[src/rtl/serial_adder_pkg.sv]
// Shared types and constants for the bit-serial adder: FSM states, counter sizing
// and reset values.
package serial_adder_pkg;

    typedef enum logic [1:0] {
        IDLE = 2'd0,
        RUN  = 2'd1,
        DONE = 2'd2
    } state_t;

    // Counter wide enough to index WIDTH bit positions (WIDTH >= 2).
    function automatic int cnt_width(input int width);
        return (width < 2) ? 1 : $clog2(width);
    endfunction

    localparam logic RST_BUSY  = 1'b0;
    localparam logic RST_DONE  = 1'b0;
    localparam logic RST_COUT  = 1'b0;
    localparam logic RST_CARRY = 1'b0;

endpackage

[src/rtl/serial_adder_full_adder.sv]
// One-bit full-adder cell, the only arithmetic element of the serial adder.
module full_adder (
    input  logic a,
    input  logic b,
    input  logic cin,
    output logic s,
    output logic cout
);

    logic w_p;

    assign w_p  = a ^ b;
    assign s    = w_p ^ cin;
    assign cout = (a & b) | (cin & w_p);

endmodule

[src/rtl/serial_adder.sv]
// Bit-serial ripple adder: one full-adder cell and a carry flop produce the sum LSB
// first over WIDTH cycles. Define SERIAL_ADDER_SUB_EN to add the 'sub' port (a - b).
module serial_adder
    import serial_adder_pkg::*;
#(
    parameter int WIDTH = 8
) (
    input  logic             clk,
    input  logic             rst,
    input  logic             start,
    input  logic [WIDTH-1:0] a,
    input  logic [WIDTH-1:0] b,
    input  logic             cin,
`ifdef SERIAL_ADDER_SUB_EN
    input  logic             sub,
`endif
    output logic             busy,
    output logic             done,
    output logic [WIDTH-1:0] sum,
    output logic             cout
);

    localparam int               CNT_W = cnt_width(WIDTH);
    localparam logic [CNT_W-1:0] LAST  = CNT_W'(WIDTH - 1);

    state_t           r_state;
    logic [WIDTH-1:0] r_a;
    logic [WIDTH-1:0] r_b;
    logic [WIDTH-1:0] r_sum;
    logic [CNT_W-1:0] r_cnt;
    logic             r_carry;
    logic             r_cout;
    logic             r_busy;
    logic             r_done;

    logic [WIDTH-1:0] w_b_load;
    logic             w_c_load;
    logic             w_s;
    logic             w_co;

`ifdef SERIAL_ADDER_SUB_EN
    // Subtraction is two's complement: invert B and force the initial carry.
    assign w_b_load = sub ? ~b : b;
    assign w_c_load = sub ? 1'b1 : cin;
`else
    assign w_b_load = b;
    assign w_c_load = cin;
`endif

    full_adder u_cell (
        .a    (r_a[0]),
        .b    (r_b[0]),
        .cin  (r_carry),
        .s    (w_s),
        .cout (w_co)
    );

    always_ff @(posedge clk) begin
        if (rst) begin
            r_state <= IDLE;
            r_a     <= '0;
            r_b     <= '0;
            r_sum   <= '0;
            r_cnt   <= '0;
            r_carry <= RST_CARRY;
            r_cout  <= RST_COUT;
            r_busy  <= RST_BUSY;
            r_done  <= RST_DONE;
        end else begin
            case (r_state)
                IDLE: begin
                    r_done <= 1'b0;
                    if (start) begin
                        r_a     <= a;
                        r_b     <= w_b_load;
                        r_carry <= w_c_load;
                        r_cnt   <= '0;
                        r_sum   <= '0;
                        r_cout  <= 1'b0;
                        r_busy  <= 1'b1;
                        r_state <= RUN;
                    end
                end
                RUN: begin
                    // New bit enters at the MSB so the LSB result ends up in sum[0].
                    r_sum   <= {w_s, r_sum[WIDTH-1:1]};
                    r_carry <= w_co;
                    r_a     <= r_a >> 1;
                    r_b     <= r_b >> 1;
                    r_cnt   <= r_cnt + CNT_W'(1);
                    if (r_cnt == LAST) begin
                        r_cout  <= w_co;
                        r_done  <= 1'b1;
                        r_state <= DONE;
                    end
                end
                DONE: begin
                    r_done  <= 1'b0;
                    r_busy  <= 1'b0;
                    r_state <= IDLE;
                end
                default: begin
                    r_done  <= 1'b0;
                    r_busy  <= 1'b0;
                    r_state <= IDLE;
                end
            endcase
        end
    end

    assign busy = r_busy;
    assign done = r_done;
    assign sum  = r_sum;
    assign cout = r_cout;

endmodule

[config.mk]
export PLATFORM = ihp-sg13g2
export DESIGN_NAME = serial_adder
export DESIGN_NICKNAME = d
export VERILOG_FILES = /design/src/rtl/serial_adder_pkg.sv /design/src/rtl/serial_adder_full_adder.sv /design/src/rtl/serial_adder.sv
export SDC_FILE = /design/constraint.sdc
export NUM_CORES = 1
export LEC_CHECK = 0
export BUFFER_PORTS_ARGS = -buffer_cell sg13g2_buf_2
export CELL_PAD_IN_SITES_DETAIL_PLACEMENT = 1
export CELL_PAD_IN_SITES_GLOBAL_PLACEMENT = 2
export CORE_MARGIN = 24
export CORE_UTILIZATION = 40
export CTS_CLUSTER_DIAMETER = 100
export DETAILED_ROUTE_END_ITERATION = 12
export GPL_ROUTABILITY_DRIVEN = 0
export PLACE_DENSITY = 0.87
export SYNTH_ARGS = -nofsm -noshare
export SYNTH_HDL_FRONTEND = slang
export SYNTH_SLANG_ARGS = --single-unit
[constraint.sdc]
create_clock -name clk -period 1.95 [get_ports clk]
set_input_delay 0.585 -clock clk [delete_from_list [all_inputs] [get_ports clk]]
set_output_delay 0.585 -clock clk [all_outputs]
set_load 0.05 [all_outputs]
==> results.toml, run 1 <==
[run_status]
outcome = "finished clean"

[drt]
wirelength_um = 5960
num_vias = 1341
detail-route-antenna-nets = 0
drt-initial-drc-count = 86
routed_via_density = 5.47
wl_per_cell_um = 24.3
drt_pass1_iterations = 4
drc = 0

[final_layout]
final_layout_size_suffix_gt1_share_pct = 17.6
final_net_count = 260
diodes = 0
finalNonFillerCells = 245
areaGrowthSynthToFinish_pct = 19.5
fin_util_pct = 51.5

[pwr]
power.density_mw_per_mm2 = 412
p_total_mw = 1.44
p_leak_nw = 195
ir_drop_uv = 2700

[logic_synthesis]
synth_cell_types = 28
synth_area_mm2 = 0.00292
yosys_warnings = 1
ys_ff_latch = 33
postSynthCellCount = 164
yosysSeqAreaShare_pct = 55.3
avgSynthCellArea_um2 = 17.8

[worst_setup_path]
crit_type = "input port to flip-flop"
cp.required_ns = 2.04
crit_path_end_kind = "flip-flop"
reg2reg_slack_ns = 0.74
timing.rr.end = "r_b[0]"
reg2reg_from = "r_state[0]"
crit_path_max_fanout = 8
arrival_ns = 1.41
cp-start-kind = "input port"
reg2reg_depth = 5
crit_path_end = "sum[5]"
worstSetupStartpoint = "start"

[floorplan]
die_h_um = 133
io_pins = 31
core_mm2 = 0.00678
fp.dieW_um = 133
start_util_pct = 43.1
die_area_mm2 = 0.0178
rows = 21
nWellTaps = 0

[grt]
track_usage_pct = 4.90
antenna_found_initial = 0
overflow = 0
grt_first_pass_wirelength_um = 9500
grt_pass1_vias = 1477
grt_max_degree = 9

[timing]
post-route-period-util_pct = 67.8
tightestPinTransition_ns = 0.218
fmaxAchievable_mhz = 757
rsz0062_at_grt = "no"
hold_ws_ns = 0.307
relSlewSlack_pct = 91.3
drv_fanout = 0
post-route-min-period_ns = 1.32
hold_violations = 0
setup_viol = 0
fin_skew_ns = 0.00472
slew_viol_final = 0
setup_tns_ns = 0

[clock_network]
clk_pin_slew_ns = 0.04
cts_root_buffer = "buf_4"
numCtsBuffers = 9
cts_hold_buf = 0
cts-htree-levels = 3
tritoncts = "built"
cts.repair.resized = 0
cts_setup_buffers = 0
cts_sinks = 33
clk_latency_ns = 0.22
cts_buffer_depth = 2

[place]
port_buffers = 30
dp.cells = 229
hpwl_um = 4760

[run]
max_cap_viol_count = 0

[worst_hold_path]
hp-class = "flip-flop to flip-flop"
hold_path_depth = 2
## critical path, cell delays in order
cell and delay, ns:
buf_2 0.07, nor2_2 0.05, or2_1 0.12, buf_1 0.17
buf_1 0.20, a22oi_1 0.13, nor2_1 0.09
## area by class of cell
cell class / count / area [um^2]
clock inverters: 7 / 38.1
fillers: 489 / 3290
repair buffers: 45 / 383
tie cells: 33 / 240
clock buffers: 9 / 131
inverters: 15 / 81.6
multi-input cells: 103 / 1000
flip-flops and latches: 33 / 1620
## sequential cells by signal (all words and copies together) (netlist names)
register and cells:
done 1, r_b 8, busy 1, cout 1
sum 8, r_cnt 3, r_a 8, r_carry 1
r_state 2
## routing by layer
| metal | part of all wire (%) | wire length [um] | global-route usage [%] | up-vias |
|---|---|---|---|---|
| Metal1 | - | - | - | 718 |
| Metal5 | 0 | 0 | 0 | - |
| Metal4 | 1.6 | 94 | 0 | 0 |
| Metal3 | 38 | 2270 | 6.84 | 22 |
| Metal2 | 60 | 3600 | 13.6 | 601 |
## cells by family after synthesis
family | synth area share (%)
and+or+nand+nor | 14.8
buffers and inverters | 10.1
DFF | 55.3
xor gates and xnor gates | 0.993
muxes | 0.621
AOI/OAI and AO/OA | 17.9
other | 0.248
## report_power, final
group	switching (mW)	internal, mW
registers	0.0153	0.954
logic	0.0719	0.0452
clock network	0.172	0.180
total	0.259	1.18
## cell usage after synthesis
| master | n | area [um^2] |
|---|---|---|
| mux2_1 | 1 | 18.1 |
| nand2b_1 | 6 | 54.4 |
| or2_1 | 1 | 9.07 |
| nor2b_2 | 1 | 12.7 |
| a21oi_2 | 1 | 14.5 |
| nor2_2 | 1 | 10.9 |
| buf_2 | 1 | 9.07 |
| dfrbpq_1 | 33 | 1620 |
| tiehi | 1 | 7.26 |
| inv_1 | 15 | 81.6 |
| nor2_1 | 20 | 145 |
| nor3_1 | 2 | 18.1 |
| nand2_1 | 13 | 94.3 |
| xnor2_1 | 2 | 29.0 |
| buf_4 | 4 | 58.1 |
| nand4_1 | 1 | 10.9 |
| and3_1 | 1 | 12.7 |
| and2_1 | 3 | 27.2 |
| a22oi_1 | 11 | 119 |
| nor2b_1 | 2 | 18.1 |
| a221oi_1 | 13 | 189 |
| nor4_1 | 1 | 10.9 |
| buf_8 | 5 | 118 |
| a21oi_1 | 19 | 172 |
| dlygate4sd2_1 | 1 | 14.5 |
| o21ai_1 | 3 | 27.2 |
| nand3_1 | 1 | 9.07 |
| dlygate4sd1_1 | 1 | 14.5 |
## through the flow
step                worst slack (ns)  area [um^2]
finish                         0.628         3490
global route                   0.550         3490
CTS                            0.641         3490
detailed placement             0.406         3320
global placement               0.522         3320
floorplan                      0.792         3160
## cell usage in the layout (no fill, tap or decap), types with 2 or more instances in the layout
cell and n:
buf_1 14, o21ai_1 3, nor2b_1 2, dfrbpq_1 33, a22oi_1 11, nand2_1 13, a21oi_1 19, inv_1 22
a221oi_1 13, nor2_1 20, tiehi 33, buf_2 31, xnor2_1 2, nand2b_1 6, buf_4 9, nor3_1 2
and2_1 3
## worst min path at each step
stage / startpoint / slack (ns) / to
6_report: done / 0.31 / done
5_1_grt: r_a[5] / 0.33 / r_a[5]
4_1_cts: done / 0.31 / done
3_5_place_dp: r_b[2] / 0.30 / r_b[2]
3_3_place_gp: r_a[6] / 0.29 / r_a[6]
2_1_floorplan: r_b[5] / 0.28 / r_b[5]
Power figures use the tool's default switching activity.
==> run 2: changes to the inputs <==
CORE_UTILIZATION = 37   (was 40)
PLACE_DENSITY = 0.81   (was 0.87)
clock period = 1.3 ns   (was 1.95 ns; I/O delays follow)
==> results.toml, run 2 (same netlist as run 1, synthesis figures left out) <==
[run_status]
outcome = "finished clean"

[timing]
fmaxAchievable_mhz = 950
relSlewSlack_pct = 93.6
hold_violations = 0
rsz0062_at_grt = "no"
post-route-min-period_ns = 1.05
tightestPinTransition_ns = 0.159
setup_tns_ns = 0
setup_viol = 0
drv_fanout = 0
fin_skew_ns = 0.00563
slew_viol_final = 0
post-route-period-util_pct = 81.0

[drt]
routed_via_density = 5.33
num_vias = 1327
wl_metal3_um = 2100
drt-metal2-wl_um = 3550
drc = 0
wirelength_um = 5720
drt-initial-drc-count = 57
detail-route-antenna-nets = 0
drt_pass1_iterations = 4
wl_per_cell_um = 23.0
wl_metal4_um = 56

[pwr]
clkPwrFrac_pct = 24.3
power.density_mw_per_mm2 = 612
p_seq_share_pct = 67.4
p_total_mw = 2.16
swShare_pct = 17.9
intPower_mw = 1.77
p_comb_share_pct = 8.3
power_switching_mw = 0.386
ir_drop_uv = 5080
p_leak_nw = 226

[floorplan]
die_area_mm2 = 0.0187
die_h_um = 137
fp.dieW_um = 137
nWellTaps = 0
core_mm2 = 0.00738
io_pins = 31
rows = 22
start_util_pct = 39.6

[final_layout]
final_common_cell = "buf_2"
fillers = 549
final_net_count = 264
finalNonFillerCells = 249
diodes = 0
mostFrequentLayoutCells = "buf_2 (36), dfrbpq_1 (33), tiehi (33)"
final_layout_size_suffix_gt1_share_pct = 19.3
areaGrowthSynthToFinish_pct = 20.8

[clock_network]
cts_buffer_depth = 2
cts_sinks = 33
cts_root_buffer = "buf_4"
clk_latency_ns = 0.23
numCtsBuffers = 9
cts_hold_buf = 0
cts.repair.resized = 0
tritoncts = "built"
clk_pin_slew_ns = 0.04
cts-htree-levels = 3
cts_setup_buffers = 0

[run]
max_cap_viol_count = 0

[worst_setup_path]
crit_path_max_fanout = 8
reg2reg_depth = 5
arrival_ns = 1.13
cp.required_ns = 1.38
crit_type = "flip-flop to flip-flop"
cp-start-kind = "flip-flop"
crit_path_end_kind = "flip-flop"
reg2reg_slack_ns = 0.25

[place]
dp.cells = 233
port_buffers = 30
hpwl_um = 4570

[grt]
track_usage_pct = 4.32
antenna_found_initial = 0
overflow = 0
grt_max_degree = 9
grt_pass1_vias = 1396
grt_first_pass_wirelength_um = 9040

[worst_hold_path]
hp-class = "flip-flop to flip-flop"
hold_path_depth = 2
## run 2: changes by cell type in the layout (fill, tap and decap cells not counted), sizes merged
cell	previous run	this run
buf	54	58
## run 2: final timing paths
kind / start / to
worst max-delay path: r_state[0] / r_a[2]
worst min-delay path: cout / cout
worst max register to register: r_state[0] / r_a[2]
worst min register to register: cout / cout
## run 2: power groups by stage
stage	Combinational [mW]	Sequential [mW]	Clock [mW]
2_1_floorplan	0.133	1.47	0
3_3_place_gp	0.172	1.47	0
3_5_place_dp	0.178	1.47	0
4_1_cts	0.178	1.46	0.546
5_1_grt	0.202	1.46	0.595
6_report	0.179	1.46	0.525
## run 2: per-stage QoR
stage	hold slack, ns	util (%)	instance area [um^2]	setup slack [ns]
2_1_floorplan	0.281	-	3160	0.337
3_3_place_gp	0.292	45.5	3360	0.113
3_5_place_dp	0.299	45.5	3360	0.0331
4_1_cts	0.312	47.8	3530	0.237
5_1_grt	0.327	47.8	3530	0.146
6_report	0.308	47.8	3530	0.247
## run 2: final cells by class
class | instances | area, um^2 | share of cell area, %
multi-input cells | 103 | 1000 | 28.4
tie cells | 33 | 240 | 6.78
flip-flops and latches | 33 | 1620 | 45.8
clock buffers | 9 | 131 | 3.70
clock inverters | 7 | 38.1 | 1.08
inverters | 15 | 81.6 | 2.31
repair buffers | 49 | 421 | 11.9
## run 2: routing by layer
| layer | part of all wire, % | vias up | GRT usage [%] |
|---|---|---|---|
| Metal1 | - | 723 | - |
| Metal2 | 62 | 590 | 12.3 |
| Metal3 | 37 | 14 | 5.64 |
| Metal4 | 0.98 | 0 | 0.0948 |
| Metal5 | 0 | - | 0 |
## run 2: worst max-delay path, cell delays in order, from the launching register on
cell and delay (ns):
dfrbpq_1 0.25, nor2_2 0.07, or2_1 0.17, buf_1 0.16
buf_1 0.11, a221oi_1 0.16
==> run 3: changes to the inputs <==
ABC_AREA = 1   (was not set)
CORE_UTILIZATION = 36   (was 37)
clock period = 1.1 ns   (was 1.3 ns; I/O delays follow)
==> results.toml, run 3 <==
[grt]
grt_max_degree = 9
grt_first_pass_wirelength_um = 8730
grt_pass1_vias = 1469
track_usage_pct = 4.08
overflow = 0
antenna_found_initial = 0

[timing]
fmaxAchievable_mhz = 1010
setup_tns_ns = 0
setup_viol = 0
drv_fanout = 0
relSlewSlack_pct = 92.6
post-route-period-util_pct = 90.1
slew_viol_final = 0
fin_skew_ns = 0.00500
rsz0062_at_grt = "no"
hold_violations = 0
tightestPinTransition_ns = 0.186
post-route-min-period_ns = 0.991

[place]
dp.cells = 239
place_area_mm2 = 0.00343
port_buffers = 30
hpwl_um = 4430

[floorplan]
core_mm2 = 0.00738
io_pins = 31
nWellTaps = 0
start_util_pct = 38.7
rows = 22
die_h_um = 137
die_area_mm2 = 0.0188
fp.dieW_um = 137

[drt]
detail-route-antenna-nets = 0
wirelength_um = 5570
drt_pass1_iterations = 4
wl_per_cell_um = 21.8
num_vias = 1307
drc = 0
drt-initial-drc-count = 20
routed_via_density = 5.13

[clock_network]
cts_setup_buffers = 0
clk_latency_ns = 0.22
tritoncts = "built"
numCtsBuffers = 9
cts_root_buffer = "buf_4"
cts-htree-levels = 3
cts_hold_buf = 0
clk_pin_slew_ns = 0.04
cts_buffer_depth = 2
cts.repair.resized = 0
cts_sinks = 33

[final_layout]
final_net_count = 270
diodes = 0
final_common_cell = "a21oi_1"
final_area_mm2 = 0.00360
finalNonFillerCells = 255
areaGrowthSynthToFinish_pct = 25.7
mostFrequentLayoutCells = "a21oi_1 (36), dfrbpq_1 (33), tiehi (33), buf_2 (33), inv_1 (18)"
final_layout_size_suffix_gt1_share_pct = 20.4
fin_util_pct = 48.7

[pwr]
p_total_mw = 2.65
power.density_mw_per_mm2 = 738
ir_drop_uv = 6420
p_leak_nw = 225

[worst_hold_path]
hp-class = "flip-flop to flip-flop"

[logic_synthesis]
yosys_warnings = 1
synthMostInstantiatedCell = "a21oi_1"
synthTopCellsByCount = "a21oi_1 (36), dfrbpq_1 (33), o21ai_1 (16)"
ys_ff_latch = 33
synth_area_mm2 = 0.00286
synth_compound_area_share_pct = 20.8
yosys.area_share.xor_xnor_pct = 0
synth.largest_area_cell = "dfrbpq_1"
synth-simple-area-share_pct = 14.3
yosys_most_used_dff = "dfrbpq_1"
synth_top_area_share_pct = 56.5
avgSynthCellArea_um2 = 16.9
synthTopCellsByArea = "dfrbpq_1 (57%), a21oi_1 (11%), o21ai_1 (5.1%)"
synth.area.mux_share_pct = 0
yosysSeqAreaShare_pct = 56.5
synth_comb_area_leader = "compound AO/OA/AOI/OAI gates"
postSynthCellCount = 169
synth_cell_types = 18

[worst_setup_path]
cp-start-kind = "flip-flop"
crit_type = "flip-flop to flip-flop"
crit_path_max_fanout = 8
arrival_ns = 1.09
crit_path_end_kind = "flip-flop"
reg2reg_slack_ns = 0.11
cp.required_ns = 1.20

[run_status]
outcome = "finished clean"

[run]
max_cap_viol_count = 0
==> run 3: stage by stage <==
step	worst slack (ns)	hold WS (ns)
floorplan	0.240	0.265
global placement	0.0473	0.276
detailed placement	0.00684	0.283
CTS	0.114	0.295
global route	0.0182	0.303
finish	0.109	0.290
==> run 3: kinds of logic (layout without fill, tap and decap cells) <==
family          count (synthesis)  in the layout
flops                          33             33
compound gates                 63             63
simple gates                   50             50
other cells                     1             33
buf+inv                        22             76
==> run 3: final timing paths <==
check | from | endpoint | depth (start not counted)
worst min register to register | r_cnt[2] | r_cnt[2] | 2
worst max register to register | r_state[0] | r_a[5] | 7
worst max-delay path | r_state[0] | r_a[5] | 7
worst min-delay path | r_cnt[2] | r_cnt[2] | 2
==> run 3: worst max-delay path, stage by stage (launching register included) <==
cell	delay, ns
dfrbpq_1	0.23
inv_4	0.05
nor2_2	0.12
buf_8	0.12
buf_2	0.11
nor2b_1	0.05
a21oi_1	0.09
a21oi_1	0.10
==> run 3: final cells by class <==
class                      count  area (um^2)
inverter                      12         70.8
timing repair buffer          48          497
fill                         545         3790
clock buffer                   9          131
tie                           33          240
sequential                    33         1620
clock inverter                 7         38.1
multi-input combinational    113         1010
==> run 3: metal layers <==
metal	vias up	GRT usage, %	part of all wire, %	wire length, um
Metal1	737	-	-	-
Metal2	564	10.4	59	3270
Metal3	6	6.36	41	2290
Metal4	0	0	0.27	15
Metal5	-	0	0	0
==> run 3: power by group <==
| group | total, mW | internal (mW) | switching, mW |
|---|---|---|---|
| Sequential | 1.75 | 1.71 | 0.0321 |
| Clock | 0.628 | 0.319 | 0.309 |
| Combinational | 0.280 | 0.118 | 0.162 |
| Total | 2.65 | 2.15 | 0.504 |
